--- config.mk ---
export PLATFORM = asap7
export DESIGN_NAME = semaforo_multi
export DESIGN_NICKNAME = d
export VERILOG_FILES = /design/src/rtl/semaforo_pkg.sv /design/src/rtl/semaforo_multi_contador_fase.sv /design/src/rtl/semaforo_multi.sv
export SDC_FILE = /design/constraint.sdc
export NUM_CORES = 1
export LEC_CHECK = 0
export ABC_AREA = 0
export BUFFER_PORTS_ARGS = -buffer_cell BUFx3_ASAP7_75t_R
export CORE_ASPECT_RATIO = 1.1
export CORE_UTILIZATION = 51
export CORNER = TC
export DETAILED_ROUTE_END_ITERATION = 16
export PLACE_DENSITY_LB_ADDON = 0.25
export SYNTH_ARGS = -nofsm -noshare
export SYNTH_HDL_FRONTEND = slang
export SYNTH_SLANG_ARGS = --single-unit
--- constraint.sdc ---
# times in ps, capacitances in fF
create_clock -name clk -period 230 [get_ports clk]
set_input_delay 34.5 -clock clk [delete_from_list [all_inputs] [get_ports clk]]
set_output_delay 34.5 -clock clk [all_outputs]
set_load 3 [all_outputs]
--- src/rtl/semaforo_pkg.sv ---
// semaforo_pkg: shared state encoding and lamp codes for the traffic-light controller
package semaforo_pkg;
  typedef enum logic [2:0] {VERDE, AMARELO, VERMELHO, PEDESTRE, PISCA} estado_t;
  localparam logic [2:0] LUZ_VERDE    = 3'b001;
  localparam logic [2:0] LUZ_AMARELO  = 3'b010;
  localparam logic [2:0] LUZ_VERMELHO = 3'b100;
  localparam logic [2:0] LUZ_APAGADA  = 3'b000;
endpackage

--- src/rtl/semaforo_multi_contador_fase.sv ---
// contador_fase: down-counter with synchronous load and zero flag timing each phase
module contador_fase #(
  parameter int CW = 8,
  parameter logic [CW-1:0] RST_VAL = '0
) (
  input  logic          clk,
  input  logic          rst,
  input  logic          load,
  input  logic [CW-1:0] val,
  output logic          zero
);
  logic [CW-1:0] cnt;
  // reload on phase entry or expiry, otherwise count down
  always_ff @(posedge clk)
    if (rst) cnt <= RST_VAL;
    else cnt <= load ? val : cnt - 1'b1;
  assign zero = cnt == '0;
endmodule

--- src/rtl/semaforo_multi.sv ---
// semaforo_multi: round-robin N-approach traffic light with pedestrian walk and night flash
module semaforo_multi import semaforo_pkg::*; #(
  parameter int N          = 2,
  parameter int CW         = 8,
  parameter int T_VERDE    = 4,
  parameter int T_AMARELO  = 3,
  parameter int T_VERMELHO = 2,
  parameter int T_PED      = 5,
  parameter int T_PISCA    = 2,
  localparam int IW        = N > 1 ? $clog2(N) : 1
) (
  input  logic            clk,
  input  logic            rst,
  input  logic            bt,
  input  logic            noite,
  output logic [3*N-1:0]  luz,
  output logic            walk,
  output logic [IW-1:0]   idx
);
  estado_t state, nxt;
  logic zero, ped_pend, fase;
  function automatic logic [CW-1:0] dur(estado_t s);
    return CW'(s == VERDE ? T_VERDE : s == AMARELO ? T_AMARELO : s == VERMELHO ? T_VERMELHO :
               s == PEDESTRE ? T_PED : T_PISCA) - 1'b1;
  endfunction
  // the flash phase reloads its own half-period, so expiry alone also reloads
  contador_fase #(.CW(CW), .RST_VAL(CW'(T_VERDE - 1))) u_cnt (
    .clk(clk), .rst(rst), .load(zero || nxt != state), .val(dur(nxt)), .zero(zero)
  );
  // state register
  always_ff @(posedge clk)
    if (rst) state <= VERDE;
    else state <= nxt;
  // next-state logic: night mode cuts green short, walk phase always completes
  always_comb begin
    nxt = state;
    case (state)
      VERDE:    nxt = noite || zero ? AMARELO : VERDE;
      AMARELO:  nxt = zero ? VERMELHO : AMARELO;
      VERMELHO: nxt = !zero ? VERMELHO : noite ? PISCA : ped_pend ? PEDESTRE : VERDE;
      PEDESTRE: nxt = zero ? VERDE : PEDESTRE;
      PISCA:    nxt = noite ? PISCA : VERMELHO;
      default:  nxt = VERDE;
    endcase
  end
  // approach index, latched pedestrian request and flash phase
  always_ff @(posedge clk)
    if (rst) begin
      idx      <= '0;
      ped_pend <= 1'b0;
      fase     <= 1'b1;
    end else begin
      if (nxt == VERDE && state != VERDE) idx <= idx == IW'(N - 1) ? '0 : idx + 1'b1;
      else if (state == PISCA && nxt == VERMELHO) idx <= IW'(N - 1);
      ped_pend <= !(nxt inside {PEDESTRE, PISCA}) &&
                  (ped_pend || (bt && !(state inside {PEDESTRE, PISCA})));
      fase     <= state == PISCA && nxt == PISCA ? fase ^ zero : 1'b1;
    end
  // Moore output decode
  always_comb walk = state == PEDESTRE;
  for (genvar i = 0; i < N; i++) begin : g_luz
    assign luz[3*i +: 3] = state == PISCA ? (fase ? LUZ_AMARELO : LUZ_APAGADA) :
                           IW'(i) == idx && state == VERDE   ? LUZ_VERDE   :
                           IW'(i) == idx && state == AMARELO ? LUZ_AMARELO : LUZ_VERMELHO;
  end
endmodule

==> results.cfg, run 1 <==
[route]
drc = 0
wire_per_inst_um = 1.39
drt_iter0_markers = 13
dr_wl_m3_um = 129
drt-m2-wl_um = 91
firstDrtPassIters = 4
m4_length_um = 21
antenna_left = 0
vias_per_cell = 5.91
wl_um = 250
via_count = 1063

[yosys]
synth_top_cell_by_area = DFFHQNx1
syn_inst = 104
synth.top_cell.area_share_pct = 31.6
syn_nets = 108
ys_warn_count = 1
ys_ff_latch = 14
yosysUniqueCellTypes = 27
ys.flop_type = DFFHQNx1
syn_avg_cell_area_um2 = 0.124
async_reset_ff_share_pct = 0
synth_area_leaders = DFFHQNx1 32%, AND3x1 6.8%, OA21x2 6.3%
syn_area_um2 = 12.9
ys_seq_area_share_pct = 31.6

[die]
rows = 19
die_x_um = 6.80
start_util_pct = 53.0
io_pins = 12
core_um2 = 24.4
die_h_um = 7.28
die_area_um2 = 49.5

[job]
maxCapViolCount = 0

[cells_and_area]
stdcell_count = 180
area_delta_synth_final_pct = 37.0
fillers = 132
nNetsFinal = 147
layout-drive-gt1-share_pct = 53.5
final_common_cell = BUFx3
most-common-layout-cells = 34 x BUFx3, 14 x DFFHQNx1, 10 x AND3x1
antennaDiodeCount = 0

[pwr]
internal_power_uw = 139
p_comb_share_pct = 35.7
p_leak_uw = 0.0203
clockPowerShare_pct = 22.7
powerDensity_nw_per_um2 = 11000
p_sw_uw = 55.1
switching_share_pct = 28.4
p_seq_share_pct = 41.6
ir_drop_mv = 4.67

[global_routing]
grt_overflow = 0
first_global_vias = 1036
grt_use_total_pct = 6.92
grt_max_degree = 11
grt_pass1_wl_um = 425

[setup_path]
cp-end-kind = primary output
cp-startpoint = state[0]
reg2reg_to = u_cnt.cnt[1]
critPathKind = flip-flop to primary output
reg2reg_slack_ps = -12
start_kind = flip-flop
ff2ff_path_depth = 6
path_max_fanout = 4
reg2reg_from = state[0]
crit_arrival_ps = 217
cp-endpoint = luz[2]
cp_data_required_time_ps = 196

[placed_design]
place_inst = 169
gp_congestion = 0.509
portBuffers = 11
place_hpwl_um = 195

[sta]
hold_slack_ps = 7.43
rsz0062_at_grt = yes
slew_violations = 0
max_slew_margin_pct = 87.4
worstMarginPinSlew_ps = 40.3
setup-tns-final_ps = -172
fmax_mhz = 3970
setup_viol = 14
hold_violations = 0
skew_ps = 2.87
fin_crit_ps = 252
period_share_pct = 109
setup_ws_ps = -21.7

[clock_network]
htree_levels = 1
numCtsBuffers = 3
numClockSinks = 14
clockRootBuffer = BUFx2
clkLatencyLatePin_ps = 42
clockBufferDepth = 2
clk_pin_slew_ps = 25
cts_tree = built

[worst_hold_path]
hold_path_class = primary input to flip-flop
hold_depth = 2

[status]
status = complete, but fails checks
violations = negative setup slack
-- synth_stat cells (all sizes together) (2+ instances only) --
library cell,count
INV,9
BUF,5
AO21,9
AOI21,3
AND4,8
OA21,8
NOR2,4
AND3,10
AND2,10
NAND2,7
DFFHQN,14
OR3,2
OA211,2
XNOR2,5
AO221,2
-- flip-flops by register name, indices dropped and copies added, names as in the netlist --
| register | flops |
|---|---|
| ped_pend | 1 |
| u_cnt.cnt | 8 |
| state | 3 |
| fase | 1 |
| idx | 1 |
-- power by group through the flow --
stage	combinational, µW	clock (µW)	sequential, µW
finish	69.4	44.1	80.8
global route	72.3	46.8	81.1
CTS	68.8	44.9	80.8
detailed placement	61.2	0	84.1
global placement	60.6	0	84.1
floorplan	42.3	0	85.8
-- area by class of cell --
| cell class | instances | area (µm²) | share of cell area, % |
|---|---|---|---|
| flip-flops and latches | 14 | 4.08 | 23.1 |
| well taps | 38 | 1.11 | 6.26 |
| inverters | 9 | 0.481 | 2.72 |
| multi-input cells | 76 | 7.99 | 45.1 |
| clock buffers | 4 | 0.335 | 1.89 |
| repair buffers | 39 | 3.70 | 20.9 |
-- worst max-delay path: stages (launching register included) --
cell      delay [ps]
DFFHQNx1          57
BUFx3             25
BUFx6f            18
AND2x4            18
AO21x1            23
NAND2x1           13
BUFx3             21
-- what timing repair did --
| action | 4_1_cts | 5_1_grt |
|---|---|---|
| hold buffers | 0 | 0 |
| pin swaps | 3 | 8 |
| gates resized for setup | 11 | 3 |
| setup endpoints to repair | 12 | 17 |
| setup buffers | 8 | 1 |
| gates cloned | 0 | 0 |
-- through the flow --
step	area, µm²	worst slack [ps]	power, µW	util [%]
after floorplan	13.0	-12.3	128	-
after global placement	16.3	-1.88	145	66.9
after detailed placement	16.3	-3.23	145	66.9
after CTS	17.6	-19.6	195	72.2
after global routing	17.7	-27.7	200	72.6
final	17.7	-21.7	194	72.6
-- layer usage --
metal  track usage, %  up-vias  part of all wire (%)
M1                  -      441                     -
M2               14.5      547                    36
M3               14.6       59                    52
M4               2.95       16                   8.4
M5               1.69        0                   2.8
M6                  0        0                     0
M7                  0        -                     0
-- kinds of logic after synthesis --
family | after synthesis | share of synthesized area, %
and+or+nand+nor | 44 | 31.9
buffers and inverters | 14 | 7.45
AOI/OAI and AO/OA | 27 | 22.8
xor gates and xnor gates | 5 | 6.21
DFF | 14 | 31.6
-- how the worst min path moves through the flow --
stage / startpoint / to / slack, ps
after detailed placement: rst / state[2] / 57
after global routing: rst / state[1] / 7
after floorplan: rst / state[2] / 54
after global placement: rst / state[1] / 57
after CTS: rst / state[2] / 7
final: rst / state[2] / 7
Note: power is estimated with default switching activity, not from simulation.
==> run 2, diff against run 1 <==
Settings changed: CELL_PAD_IN_SITES_DETAIL_PLACEMENT set to 1, CELL_PAD_IN_SITES_GLOBAL_PLACEMENT set to 1, CORE_UTILIZATION 51 to 40.
==> run 2 against run 1 <==
Net effect:
- the run still ends with negative setup slack unresolved
- largest power group is now combinational logic
- critical endpoint is now luz[5]
- wire length increased by 57%
- largest cell class unchanged
- sequential cell count unchanged
- critical path type unchanged
- total power increased by 8.7%
==> results.cfg, run 2 (synthesized netlist as in run 1, its figures left out) <==
[cells_and_area]
antennaDiodeCount = 0
layout-drive-gt1-share_pct = 55.8
most-common-layout-cells = 36 x BUFx3, 14 x DFFHQNx1, 9 x AND3x1
nNetsFinal = 152
top_regs = u_cnt.cnt (8), state (3)
final_area_um2 = 18.6
final_common_cell = BUFx3
area_delta_synth_final_pct = 44.0
top_register = u_cnt.cnt
largest_reg_flops = 8

[sta]
period_share_pct = 116
hold_violations = 0
setup-tns-final_ps = -291
rsz0062_at_grt = yes
fmax_mhz = 3760
worstMarginPinSlew_ps = 44.7
skew_ps = 4.32
setup_viol = 17
slew_violations = 0
fin_crit_ps = 266
max_slew_margin_pct = 86.0
setup_ws_ps = -35.9
hold_slack_ps = 7.51

[die]
io_pins = 12
die_h_um = 7.96
core_um2 = 30.3
rows = 21
die_x_um = 7.42
start_util_pct = 42.6
die_area_um2 = 59.0

[clock_network]
clockRootBuffer = BUFx2
htree_levels = 1
numCtsBuffers = 3
clockBufferDepth = 2
numClockSinks = 14
clk_pin_slew_ps = 28
cts_tree = built
clkLatencyLatePin_ps = 45

[route]
drt-m2-wl_um = 140
top_layer = M5
vias_per_cell = 6.46
drt_iter0_markers = 36
wire_per_inst_um = 2.08
dr_wl_m3_um = 208
via_count = 1221
drc = 0
firstDrtPassIters = 2
antenna_left = 0
wl_um = 393
m4_length_um = 28

[global_routing]
grt_pass1_wl_um = 528
grt_max_degree = 20
grt_overflow = 0
grt_use_total_pct = 7.45
first_global_vias = 1084

[placed_design]
portBuffers = 11
place_hpwl_um = 228
dpl-instance-area_um2 = 16.4
gp_congestion = 0.491

[pwr]
p_total_uw = 211
powerDensity_nw_per_um2 = 11400
ir_drop_mv = 6.45
internal_power_uw = 148
switching_share_pct = 30.1
p_seq_share_pct = 38.4
p_comb_share_pct = 39.6
p_sw_uw = 63.5
p_leak_uw = 0.0210
clockPowerShare_pct = 22.0

[setup_path]
path_max_fanout = 4
crit_arrival_ps = 231
critPathKind = flip-flop to primary output
start_kind = flip-flop
cp_data_required_time_ps = 196
cp-end-kind = primary output

[status]
status = complete, but fails checks
violations = negative setup slack

[job]
maxCapViolCount = 0

[worst_hold_path]
hold_path_class = primary input to flip-flop
## run 2: what timing repair did
item | in CTS | in global routing
setup endpoints to repair | 8 | 17
gates cloned | 0 | 0
gates resized for setup | 5 | 10
hold buffers | 0 | 0
setup buffers | 4 | 10
pin swaps | 2 | 12
## run 2: per-layer routing
layer  vias up  GRT usage, %
M1         451             -
M7           -             0
M5           0          3.85
M2         673          13.9
M3          80          17.0
M4          17          1.42
M6           0             0
## run 2: worst max-delay path, cell delays in order (launching register included)
cell      delay [ps]
DFFHQNx1          61
BUFx3             29
BUFx6f            20
AND2x4            18
AO21x1            23
NAND2x1           11
BUFx3             22
## run 2: worst paths after layout
check                                   from            to  slack [ps]  depth (start not counted)
worst max-delay path                state[0]        luz[5]         -36                          6
worst min-delay path                     rst      state[1]           8                          2
worst max register to register      state[0]  u_cnt.cnt[2]         -20                          7
worst min register to register  u_cnt.cnt[7]  u_cnt.cnt[7]          87                          3
## run 2: area by class of cell
type | instances | area, µm²
fill | 240 | 11.7
multi-input combinational | 76 | 8.22
sequential | 14 | 4.08
inverter | 9 | 0.423
tap | 42 | 1.22
timing repair buffer | 44 | 4.32
clock buffer | 4 | 0.335
## run 2: through the flow
| step | setup slack [ps] | cells | util (%) |
|---|---|---|---|
| 2_1_floorplan | -12.3 | 104 | - |
| 3_3_place_gp | 5.46 | 172 | 54.1 |
| 3_5_place_dp | 1.96 | 172 | 54.1 |
| 4_1_cts | -28.3 | 180 | 57.2 |
| 5_1_grt | -42.0 | 189 | 61.4 |
| 6_report | -35.9 | 189 | 61.4 |
## run 2: power by group through the flow
stage / Combinational, µW / Clock [µW] / Sequential, µW
after floorplan: 42.3 / 0 / 85.8
after CTS: 67.8 / 47.1 / 80.9
after global routing: 85.8 / 49.7 / 81.2
after detailed placement: 61.7 / 0 / 83.9
after global placement: 60.7 / 0 / 83.8
final: 83.6 / 46.6 / 81.0
==> run 3, diff against run 2 <==
Settings changed: CORE_UTILIZATION 40 to 48.
Clock period 230 ps to 310 ps, I/O delays scaled along.
==> run 3 against run 2 <==
Net effect:
- the flow now finishes without violations
- register-to-register slack better by 75 ps
- cell count fell by 18%
- setup slack improved by 60 ps
- via count is 23% lower
- wire length down 38%
- sequential power decreased by 23%
- critical path type unchanged
==> results.cfg, run 3 (synthesized netlist as in run 1, its figures left out) <==
[global_routing]
grt_use_total_pct = 6.02
grt_pass1_wl_um = 417
grt_overflow = 0
first_global_vias = 935
grt_max_degree = 21

[sta]
period_share_pct = 92.1
max_slew_margin_pct = 81.0
slew_violations = 0
skew_ps = 3.15
worstMarginPinSlew_ps = 60.8
hold_violations = 0
setup-tns-final_ps = 0
setup_ws_ps = 24.5
hold_slack_ps = 19.5
fin_crit_ps = 286
setup_viol = 0
fmax_mhz = 3500
rsz0062_at_grt = no

[placed_design]
place_hpwl_um = 189
dpl-instance-area_um2 = 14.7
portBuffers = 11
gp_congestion = 0.486
dpl_worst_slack_ps = 53.6

[setup_path]
path_max_fanout = 20
start_kind = flip-flop
path_cells = BUFx6f, INVx1, AND2x2, AO21x1, NAND2x1, BUFx3
crit_arrival_ps = 239
cp_slowest_cell = DFFHQNx1
cp-end-kind = primary output
slowest_delay_ps = 58
crit_family = buffers and inverters
critPathKind = flip-flop to primary output
cp_data_required_time_ps = 264
cp_num_buf_inv = 3

[route]
firstDrtPassIters = 2
m4_length_um = 17
drt-m2-wl_um = 97
wire_per_inst_um = 1.56
drc = 0
via_count = 945
dr_wl_m3_um = 121
drt_iter0_markers = 13
wl_um = 242
antenna_left = 0
vias_per_cell = 6.10

[cells_and_area]
largest_reg_flops = 8
antennaDiodeCount = 0
final_area_um2 = 15.1
top_register = u_cnt.cnt
top_regs = u_cnt.cnt (8), state (3)
layout-drive-gt1-share_pct = 41.0
most-common-layout-cells = 14 x DFFHQNx1, 13 x BUFx3, 10 x AND3x1
final_common_cell = DFFHQNx1
area_delta_synth_final_pct = 16.7
nNetsFinal = 122

[clock_network]
numClockSinks = 14
post_cts_resized = 0
clk_pin_slew_ps = 27
clockBufferDepth = 2
postCtsSetupBuffers = 0
htree_levels = 1
clkLatencyLatePin_ps = 43
cts_tree = built
numCtsBuffers = 3
clockRootBuffer = BUFx2
holdBufCountCts = 0

[die]
die_x_um = 6.95
die_area_um2 = 51.7
die_h_um = 7.44
rows = 19
start_util_pct = 51.2
io_pins = 12
core_um2 = 25.2

[worst_hold_path]
hold_path_class = primary input to flip-flop

[pwr]
powerDensity_nw_per_um2 = 8770
ir_drop_mv = 4.44
p_leak_uw = 0.0149

[status]
status = finished, final reports clean

[job]
maxCapViolCount = 0
## run 3: cell count changes in the layout (fill, tap and decap cells not counted), sizes merged
cell,delta
BUF,-30
## run 3: report_power, final
group          internal, µW  leakage, µW  switching, µW
registers              58.1      0.00309           4.13
clock network          15.8     0.000341           18.1
logic                  19.1       0.0115           17.0
total                  93.0       0.0149           39.2
## run 3: final cells by class
type / count / area, µm²
Timing Repair Buffer: 14 / 1.28
Multi-Input combinational cell: 76 / 7.87
Tap cell: 38 / 1.11
Sequential cell: 14 / 4.08
Clock buffer: 4 / 0.335
Fill cell: 197 / 10.1
Inverter: 9 / 0.394
## run 3: metrics by stage
stage | utilization [%] | cells | power, µW
floorplan | - | 104 | 94.5
global placement | 58.5 | 151 | 100
detailed placement | 58.5 | 151 | 100
CTS | 59.8 | 155 | 133
global route | 59.8 | 155 | 137
finish | 59.8 | 155 | 132
## run 3: final timing paths
check        slack [ps]      endpoint  depth (start not counted)    startpoint
min reg2reg          67  u_cnt.cnt[7]                          2  u_cnt.cnt[7]
max reg2reg          54  u_cnt.cnt[2]                          5  u_cnt.cnt[0]
min                  20      state[2]                          2           rst
max                  24        luz[5]                          6      state[2]
## run 3: metal layers
layer	up-vias	GRT usage [%]	part of all wire [%]
M4	10	1.98	7.0
M7	-	0	0
M6	0	0	0
M1	391	-	-
M5	0	1.75	2.5
M2	506	13.0	40
M3	38	12.4	50
